--- src/rtl/smalldemux_if.sv ---
// Bundle for the smalldemux serial-in / 4-lane-out path.
// The master side feeds values and consumes frames. The slave side is the demux.
interface smalldemux_if #(
   parameter int WIDTH = 4
) ();
   logic [WIDTH-1:0] in_data;
   logic [1:0]       in_sel;
   logic             auto_sel;
   logic             in_valid;
   logic             in_ready;
   logic [WIDTH-1:0] zero;
   logic [WIDTH-1:0] one;
   logic [WIDTH-1:0] two;
   logic [WIDTH-1:0] three;
   logic [3:0]       fill_mask;
   logic             out_valid;
   logic             out_ready;
   logic             ovw_err;

   modport master (
      output in_data, in_sel, auto_sel, in_valid, out_ready,
      input  in_ready, zero, one, two, three, fill_mask, out_valid, ovw_err
   );

   modport slave (
      input  in_data, in_sel, auto_sel, in_valid, out_ready,
      output in_ready, zero, one, two, three, fill_mask, out_valid, ovw_err
   );
endinterface

--- src/rtl/smalldemux.sv ---
// smalldemux: steers a stream of WIDTH-bit values into four lane registers.
// A lane comes either from in_sel or from an internal round-robin pointer.
// Once all four lanes are written, the frame is presented with a valid/ready handshake.
// A drain and a new accept may happen in the same cycle, so a full frame costs no bubble.
module smalldemux #(
   parameter int WIDTH = 4
) (
   input logic          clk,
   input logic          rst_n,
   smalldemux_if.slave  bus
);
   typedef enum logic {FILL = 1'b0, FULL = 1'b1} state_t;

   state_t           r_state;
   logic [1:0]       r_ptr;
   logic [WIDTH-1:0] r_lane [4];
   logic [3:0]       r_mask;
   logic             r_out_valid;
   logic             r_ovw;

   logic             w_drain;
   logic             w_ready;
   logic             w_accept;
   logic [1:0]       w_lane;
   logic [3:0]       w_onehot;
   logic [3:0]       w_mask_next;

   // Decode the handshake and the destination lane from the current state
   always_comb begin
      w_drain  = (r_state == FULL) & bus.out_ready;
      w_ready  = (r_state == FILL) | w_drain;
      w_accept = bus.in_valid & w_ready;
      // A drain restarts the auto pointer, so a same-cycle auto write lands in lane 0
      if (bus.auto_sel)
         w_lane = w_drain ? 2'd0 : r_ptr;
      else
         w_lane = bus.in_sel;
      w_onehot    = 4'b0001 << w_lane;
      w_mask_next = r_mask | w_onehot;
   end

   // Frame assembly state machine with registered outputs
   always_ff @(posedge clk) begin
      if (!rst_n) begin
         r_state     <= FILL;
         r_ptr       <= 2'd0;
         r_mask      <= 4'b0000;
         r_out_valid <= 1'b0;
         r_ovw       <= 1'b0;
         for (int i = 0; i < 4; i++) r_lane[i] <= '0;
      end else begin
         r_ovw <= 1'b0;
         if (w_drain) begin
            // Frame handed off. An optional new write starts the next frame.
            r_state     <= FILL;
            r_out_valid <= 1'b0;
            r_mask      <= w_accept ? w_onehot : 4'b0000;
            r_ptr       <= (w_accept & bus.auto_sel) ? 2'd1 : 2'd0;
            if (w_accept) r_lane[w_lane] <= bus.in_data;
         end else if (w_accept) begin
            r_lane[w_lane] <= bus.in_data;
            if (bus.auto_sel) r_ptr <= r_ptr + 2'd1;
            if ((r_mask & w_onehot) != 4'b0000) begin
               // Repeat write to a lane: last write wins, and the mask is left untouched
               r_ovw <= 1'b1;
            end else begin
               r_mask <= w_mask_next;
               if (w_mask_next == 4'b1111) begin
                  r_state     <= FULL;
                  r_out_valid <= 1'b1;
               end
            end
         end
      end
   end

   assign bus.in_ready  = w_ready;
   assign bus.zero      = r_lane[0];
   assign bus.one       = r_lane[1];
   assign bus.two       = r_lane[2];
   assign bus.three     = r_lane[3];
   assign bus.fill_mask = r_mask;
   assign bus.out_valid = r_out_valid;
   assign bus.ovw_err   = r_ovw;
endmodule

--- src/flat_wrapper.sv ---
// flat-port wrapper written by rule: the top's interface ports become plain ports
module smalldemux_flat 
#(
   parameter int WIDTH = 4
)
  (clk, rst_n, bus_in_data, bus_in_sel, bus_auto_sel, bus_in_valid, bus_out_ready, bus_in_ready, bus_zero, bus_one, bus_two, bus_three, bus_fill_mask, bus_out_valid, bus_ovw_err);
  smalldemux_if #(.WIDTH(WIDTH)) bus_i ();
  input logic clk;
  input logic rst_n;
  input wire logic [$bits(bus_i.in_data)-1:0] bus_in_data;
  input wire logic [$bits(bus_i.in_sel)-1:0] bus_in_sel;
  input wire logic [$bits(bus_i.auto_sel)-1:0] bus_auto_sel;
  input wire logic [$bits(bus_i.in_valid)-1:0] bus_in_valid;
  input wire logic [$bits(bus_i.out_ready)-1:0] bus_out_ready;
  output wire logic [$bits(bus_i.in_ready)-1:0] bus_in_ready;
  output wire logic [$bits(bus_i.zero)-1:0] bus_zero;
  output wire logic [$bits(bus_i.one)-1:0] bus_one;
  output wire logic [$bits(bus_i.two)-1:0] bus_two;
  output wire logic [$bits(bus_i.three)-1:0] bus_three;
  output wire logic [$bits(bus_i.fill_mask)-1:0] bus_fill_mask;
  output wire logic [$bits(bus_i.out_valid)-1:0] bus_out_valid;
  output wire logic [$bits(bus_i.ovw_err)-1:0] bus_ovw_err;
  assign bus_i.in_data = bus_in_data;
  assign bus_i.in_sel = bus_in_sel;
  assign bus_i.auto_sel = bus_auto_sel;
  assign bus_i.in_valid = bus_in_valid;
  assign bus_i.out_ready = bus_out_ready;
  assign bus_in_ready = bus_i.in_ready;
  assign bus_zero = bus_i.zero;
  assign bus_one = bus_i.one;
  assign bus_two = bus_i.two;
  assign bus_three = bus_i.three;
  assign bus_fill_mask = bus_i.fill_mask;
  assign bus_out_valid = bus_i.out_valid;
  assign bus_ovw_err = bus_i.ovw_err;
  smalldemux #(.WIDTH(WIDTH)) u_core (.clk(clk), .rst_n(rst_n), .bus(bus_i));
endmodule
--- config.mk ---
export PLATFORM = asap7
export DESIGN_NAME = smalldemux_flat
export DESIGN_NICKNAME = d
export VERILOG_FILES = /design/src/rtl/smalldemux_if.sv /design/src/rtl/smalldemux.sv /design/src/flat_wrapper.sv
export SDC_FILE = /design/constraint.sdc
export NUM_CORES = 1
export LEC_CHECK = 0
export ABC_AREA = 1
export BUFFER_PORTS_ARGS = -buffer_cell BUFx2_ASAP7_75t_R
export CAP_MARGIN = 20
export CORE_MARGIN = 1
export CORE_UTILIZATION = 25
export CORNER = BC
export DETAILED_ROUTE_END_ITERATION = 6
export PLACE_DENSITY = 0.52
export SYNTH_ARGS = -nofsm -noshare
export SYNTH_HDL_FRONTEND = slang
export SYNTH_SLANG_ARGS = --single-unit
--- constraint.sdc ---
# times in ps, capacitances in fF
create_clock -name clk -period 245 [get_ports clk]
set_input_delay 24.5 -clock clk [delete_from_list [all_inputs] [get_ports clk]]
set_output_delay 24.5 -clock clk [all_outputs]
set_load 0.5 [all_outputs]
==> reports/results.txt, run 1 <==
Syn Inst Count: 150
filler cell count: 376
Post-DRT Antenna Nets: 0
Syn Std Cell Area: 18.6 sq um
CTS H-tree depth: 1
largest net degree at the start of global routing: 18
post-CTS sizing: 0
Core ar.: 71.9 sq um
CTS tree: built
clock root buffer master: BUFx2
synthesized flop and latch total: 24
Hold Crit Depth: 2
Peak supply drop: 3.31 mV
Initial Util: 0.259
sequential cell area fraction in the yosys report: 0.375
Reg clk slew, reported paths: 29 ps
total die area: 113 sq um
Buffers on Ports: 33
placed cells: 242
final non-filler cell total: 246
Vias per Instance: 5.52
most frequent cells in the layout: 37 x BUFx2, 27 x INVx1, 24 x DFFHQNx1
Main synth FF type: DFFHQNx1
Slew HR: 0.773
Yosys cell types: 25
R2R depth: 9
worst hold path startpoint: bus_in_data[0]
CP Capture Type: flop
Clock Sinks: 24
Yosys top cell area share: 0.375
WL final: 374 um
worst endpoint required time: 271 ps
Hold Path End: u_core.r_lane[2][0]$_SDFFCE_PN0P_
Max clock buf depth: 2
Crit Path Max Fanout: 8
run status: finished, final reports clean
P_leak: 0.0131 uW
Mean Syn Cell Area: 0.124 sq um
all-layer global routing usage: 0.0427
Worst-Skew Late Latency: 36 ps
max frequency: 4.64 GHz
io pins: 34
Period Utilization, post-route: 0.880
GRT overflow: 0
Power Density: 13,600 mW/mm^2
Yosys top cell by area: DFFHQNx1
initial DRC count: 47
RSZ-0062 raised after global routing: no
Slew Viols, Final: 0
top cells by area, synth: DFFHQNx1 38%, AO32x1 7.5%, AOI21x1 7.5%
HPWL after DPL: 305 um
DR WL/cell: 1.52 um
Core Rows: 31
Setup crit start kind: flop
Post-CTS Setup Inserts: 0
final RePlAce weighted congestion: 0.547
crit path DAT: 242 ps
reg-to-reg slack, setup: 29 ps
share of cells above drive strength 1: 0.293
Hold Crit Class: primary input to flop
final hold slack: 4.08 ps
first-pass iteration count of the detailed router: 3
ANT cells: 0
Final #Nets: 197
die height: 10.6 um
Final Critical Period: 216 ps
Worst R2R Start: u_core.r_state$_SDFFE_PP0P_
first-pass GRT wire length: 616 um
final setup vio count: 0
chip width: 10.6 um
r2r endpoint: u_core.bus.fill_mask[0]$_SDFFE_PN0P_
# DRC: 0
Syn-to-layout area delta: 22.2%
Syn Nets: 161
MaxCap Viol Count: 0
CP Class: flop to flop
Total Neg Setup Slack: 0 ps
Syn. warnings: 1
Final Skew: 3.21 ps
Hold Fails Final Rpt: 0
number of global-route vias before repair: 1,356
total number of vias: 1,358
async set-or-reset flop fraction in the synthesized netlist: 0
Hold-fix buffers, CTS: 0
CTS Buf Count: 3
Worst-Margin Slew: 72.8 ps
commonest non-fill, non-tap cell in the layout: BUFx2
-- state kept, by name, indices dropped and copies added, names as in the netlist --
name                  cells
u_core.bus.ovw_err        1
u_core.bus.fill_mask      4
u_core.r_ptr              2
u_core.r_state            1
u_core.r_lane            16
-- stage by stage --
step,instance area (sq um),setup slack (ps),power [uW],util
2_1_floorplan,18.6,57.1,236,-
3_3_place_gp,22.5,34.0,256,0.313
3_5_place_dp,22.5,31.6,255,0.313
4_1_cts,22.7,28.9,313,0.316
5_1_grt,22.8,20.1,321,0.317
6_report,22.8,29.4,310,0.317
-- how the worst max path moves through the flow --
stage | endpoint | from | cells past startpoint
after CTS | u_core.bus.fill_mask[1]$_SDFFE_PN0P_ | u_core.r_state$_SDFFE_PP0P_ | 9
after detailed placement | u_core.bus.fill_mask[2]$_SDFFE_PN0P_ | u_core.r_state$_SDFFE_PP0P_ | 9
after floorplan | u_core.bus.fill_mask[0]$_SDFFE_PN0P_ | u_core.r_state$_SDFFE_PP0P_ | 10
final | u_core.bus.fill_mask[0]$_SDFFE_PN0P_ | u_core.r_state$_SDFFE_PP0P_ | 9
after global placement | u_core.bus.fill_mask[2]$_SDFFE_PN0P_ | u_core.r_state$_SDFFE_PP0P_ | 9
after global routing | u_core.bus.fill_mask[0]$_SDFFE_PN0P_ | u_core.r_state$_SDFFE_PP0P_ | 9
-- power breakdown --
part / leakage (uW) / switching [uW] / total (uW) / internal [uW]
Combinational: 0.00906 / 49.3 / 85.3 / 36.0
Clock: 0.000130 / 43.5 / 60.4 / 16.9
Sequential: 0.00393 / 4.49 / 164 / 159
Total: 0.0131 / 97.3 / 310 / 212
-- per-layer routing --
layer,vias to the layer above,track usage,wire (um)
M2,706,0.0859,145
M3,57,0.0871,186
M5,0,0.0176,21
M6,0,0,0
M1,569,-,-
M4,26,0.0173,20
M7,-,0,0
-- cells in the mapped netlist (2+ instances only) --
library cell / number
AND2x2: 4
AND2x4: 2
AND3x1: 6
AO21x1: 14
AO32x1: 12
AOI21x1: 12
BUFx6f: 2
DFFHQNx1: 24
INVx1: 27
INVx5: 2
NAND2x1: 7
NAND2x2: 3
NAND3x1: 4
NOR2x1: 16
OAI21x1: 5
-- worst max-delay path: stages (launching register included) --
cell and delay (ps):
DFFHQNx1 66, INVx5 14, AOI21x1 11, AOI21x1 30, NAND3x1 15, NAND2x2 18
NOR2x2 10, AOI21x1 19, NAND2x1 11, AOI21x1 10
-- final cells by class --
type | instances | area (sq um) | area share
well taps | 62 | 1.81 | 0.0793
flip-flops and latches | 24 | 7.00 | 0.307
multi-input cells | 92 | 9.75 | 0.428
repair buffers | 35 | 2.57 | 0.113
inverters | 30 | 1.44 | 0.0633
clock buffers | 3 | 0.219 | 0.00960
-- logic make-up (layout without fill, tap and decap cells) --
logic type / count (synthesis) / count (layout) / synth area share
AND/OR/NAND/NOR: 46 / 46 / 0.256
AO/OA/AOI/OAI: 45 / 45 / 0.259
buffers and inverters: 34 / 68 / 0.102
flip-flops: 24 / 24 / 0.375
XOR/XNOR: 1 / 1 / 0.00860
Note: power is estimated with default switching activity, not from simulation.
==> run 2, diff against run 1 <==
Settings changed: CORE_ASPECT_RATIO set to 0.75.
==> run 2 against run 1 <==
  * First-iteration DRC count is 15% lower
  * Via count is 2.1% higher
  * Critical path depth stayed put
  * Sequential power hardly changed
  * Non-clock buffer count stayed put
  * Critical path type unchanged
  * Wire length is 0.53% lower
  * Maximum frequency is 0.74% higher
  * Critical endpoint is now u_core.bus.fill_mask[1]$_SDFFE_PN0P_
  * Combinational power hardly changed
  * Hold slack better by 0.28 ps
  * Cell area is 0.51% lower
==> reports/results.txt, run 2 (synthesized netlist as in run 1, its figures left out) <==
Core ar.: 72.4 sq um (+0.79%)
commonest non-fill, non-tap cell in the layout: BUFx2
WL final: 372 um (-0.53%)
GRT overflow: 0 (unchanged)
final setup vio count: 0 (unchanged)
Worst-Margin Slew: 74.0 ps (+1.21 ps)
run status: finished, final reports clean
max reg flops: 16 (unchanged)
die height: 9.48 um (-11%)
worst endpoint required time: 274 ps (+3 ps)
routing usage on M2: 0.0957 (+0.00974)
final hold slack: 4.36 ps (+0.277 ps)
Syn-to-layout area delta: 21.6%
P_leak: 0.0132 uW (+0.66%)
Reg clk slew, reported paths: 30 ps (about the same)
first-pass GRT wire length: 605 um (-1.8%)
Initial Util: 0.257 (-0.00203)
all-layer global routing usage: 0.0412 (-0.00147)
MaxCap Viol Count: 0 (unchanged)
Power Density: 14,200 mW/mm^2 (+4.3%)
CTS Buf Count: 3 (unchanged)
post-route cell area: 22.7 sq um (-0.51%)
Post-DRT Antenna Nets: 0 (unchanged)
total number of vias: 1,387 (+2.1%)
Slew Viols, Final: 0 (unchanged)
first-pass iteration count of the detailed router: 3 (unchanged)
routed wl M3: 165 um (-11%)
CP Class: flop to flop
Core Rows: 27 (-13%)
Most common cell on crit path: AOI21x1
initial DRC count: 40 (-15%)
HPWL after DPL: 302 um (-1.1%)
largest register by flop count: u_core.r_lane
filler cell count: 375 (-0.27%)
most frequent cells in the layout: 37 x BUFx2, 27 x INVx1, 24 x DFFHQNx1
M2 Wirelength: 162 um (+12%)
max frequency: 4.67 GHz (+0.74%)
Post-CTS Setup Inserts: 0 (unchanged)
final RePlAce weighted congestion: 0.536 (-2.2%)
share of cells above drive strength 1: 0.297 (+0.00382)
Final Skew: 2.82 ps (-0.387 ps)
clock root buffer master: BUFx2
CTS tree: built
Worst-Skew Late Latency: 36 ps (about the same)
CP cell instances: INVx5, AOI21x1, AOI21x1, NAND3x1, NAND2x2, NOR2x2, AOI21x1, NAND2x1, AOI21x1
WL M4: 24 um (+20%)
Final Critical Period: 214 ps (-1.58 ps)
Crit Path Max Fanout: 8 (unchanged)
final non-filler cell total: 239 (-2.8%)
Buffers on Ports: 33 (unchanged)
Vias per Instance: 5.80 (+5.1%)
Total Neg Setup Slack: 0 ps (unchanged)
Hold Crit Class: primary input to flop
crit path DAT: 243 ps (+2 ps)
number of global-route vias before repair: 1,312 (-3.2%)
slowest cell on the critical path: DFFHQNx1
chip width: 12.0 um (+13%)
# DRC: 0 (unchanged)
placed cells: 234 (-3.3%)
grt M3 use: 0.0720 (-0.0151)
ANT cells: 0 (unchanged)
Slew HR: 0.769 (-0.00378)
total die area: 113 sq um (+0.32%)
DR WL/cell: 1.56 um (+2.4%)
Final #Nets: 197 (unchanged)
io pins: 34 (unchanged)
Pwr Total: 321 uW (+3.8%)
Setup crit start kind: flop
Hold Fails Final Rpt: 0 (unchanged)
Peak supply drop: 3.65 mV (+10%)
Area after DPL: 22.3 sq um (-1.0%)
Period Utilization, post-route: 0.874 (-0.00646)
CP Capture Type: flop
Max clock buf depth: 2 (unchanged)
CP peak stage delay: 67 ps (about the same)
M4 Use GR: 0.0162 (-0.00109)
Clock Sinks: 24 (unchanged)
CTS H-tree depth: 1 (unchanged)
global route hottest layer: M2
largest net degree at the start of global routing: 18 (unchanged)
post-CTS sizing: 0 (unchanged)
RSZ-0062 raised after global routing: no
## run 2: timing repair
action | in CTS | in global routing
endpoints found under the setup margin | 0 | 0
hold endpoints to repair | 1 | 0
hold buffers | 1 | 0
## run 2: through the flow
stage | worst slack, ps | utilization
CTS | 31.6 | 0.313
global route | 20.8 | 0.313
floorplan | 57.1 | -
global placement | 33.0 | 0.307
finish | 31.0 | 0.313
detailed placement | 31.5 | 0.307
## run 2: worst max-delay path: cells and delay by family (launching register included)
kind	cells	cell delay (ps)
compound gates	4	69
buf+inv	1	14
flops	1	67
simple gates	4	55
## run 2: power breakdown
| group | switching [uW] | internal, uW | total [uW] |
|---|---|---|---|
| sequential | 4.56 | 159 | 164 |
| clock | 45.4 | 26.6 | 72.0 |
| combinational | 49.3 | 36.0 | 85.3 |
| total | 99.3 | 222 | 321 |
## run 2: layout make-up
type | instances | area, sq um | area share
Clock buffer | 4 | 0.335 | 0.0148
Inverter | 30 | 1.44 | 0.0637
Multi-Input combinational cell | 92 | 9.75 | 0.430
Sequential cell | 24 | 7.00 | 0.309
Tap cell | 54 | 1.57 | 0.0695
Timing Repair Buffer | 35 | 2.57 | 0.113
## run 2: per-layer routing
metal / up-vias / part of all wire
M3: 71 / 0.44
M5: 0 / 0.051
M1: 570 / -
M6: 0 / 0
M2: 721 / 0.44
M7: - / 0
M4: 25 / 0.065
## run 2: worst paths after layout
path                                              from                              endpoint  slack [ps]  cells after the start
setup reg to reg           u_core.r_state$_SDFFE_PP0P_  u_core.bus.fill_mask[1]$_SDFFE_PN0P_          31                      9
setup / recovery           u_core.r_state$_SDFFE_PP0P_  u_core.bus.fill_mask[1]$_SDFFE_PN0P_          31                      9
hold reg to reg   u_core.bus.fill_mask[3]$_SDFFE_PN0P_  u_core.bus.fill_mask[3]$_SDFFE_PN0P_          37                      1
hold / removal                          bus_in_data[1]     u_core.r_lane[0][1]$_SDFFCE_PN0P_           4                      2
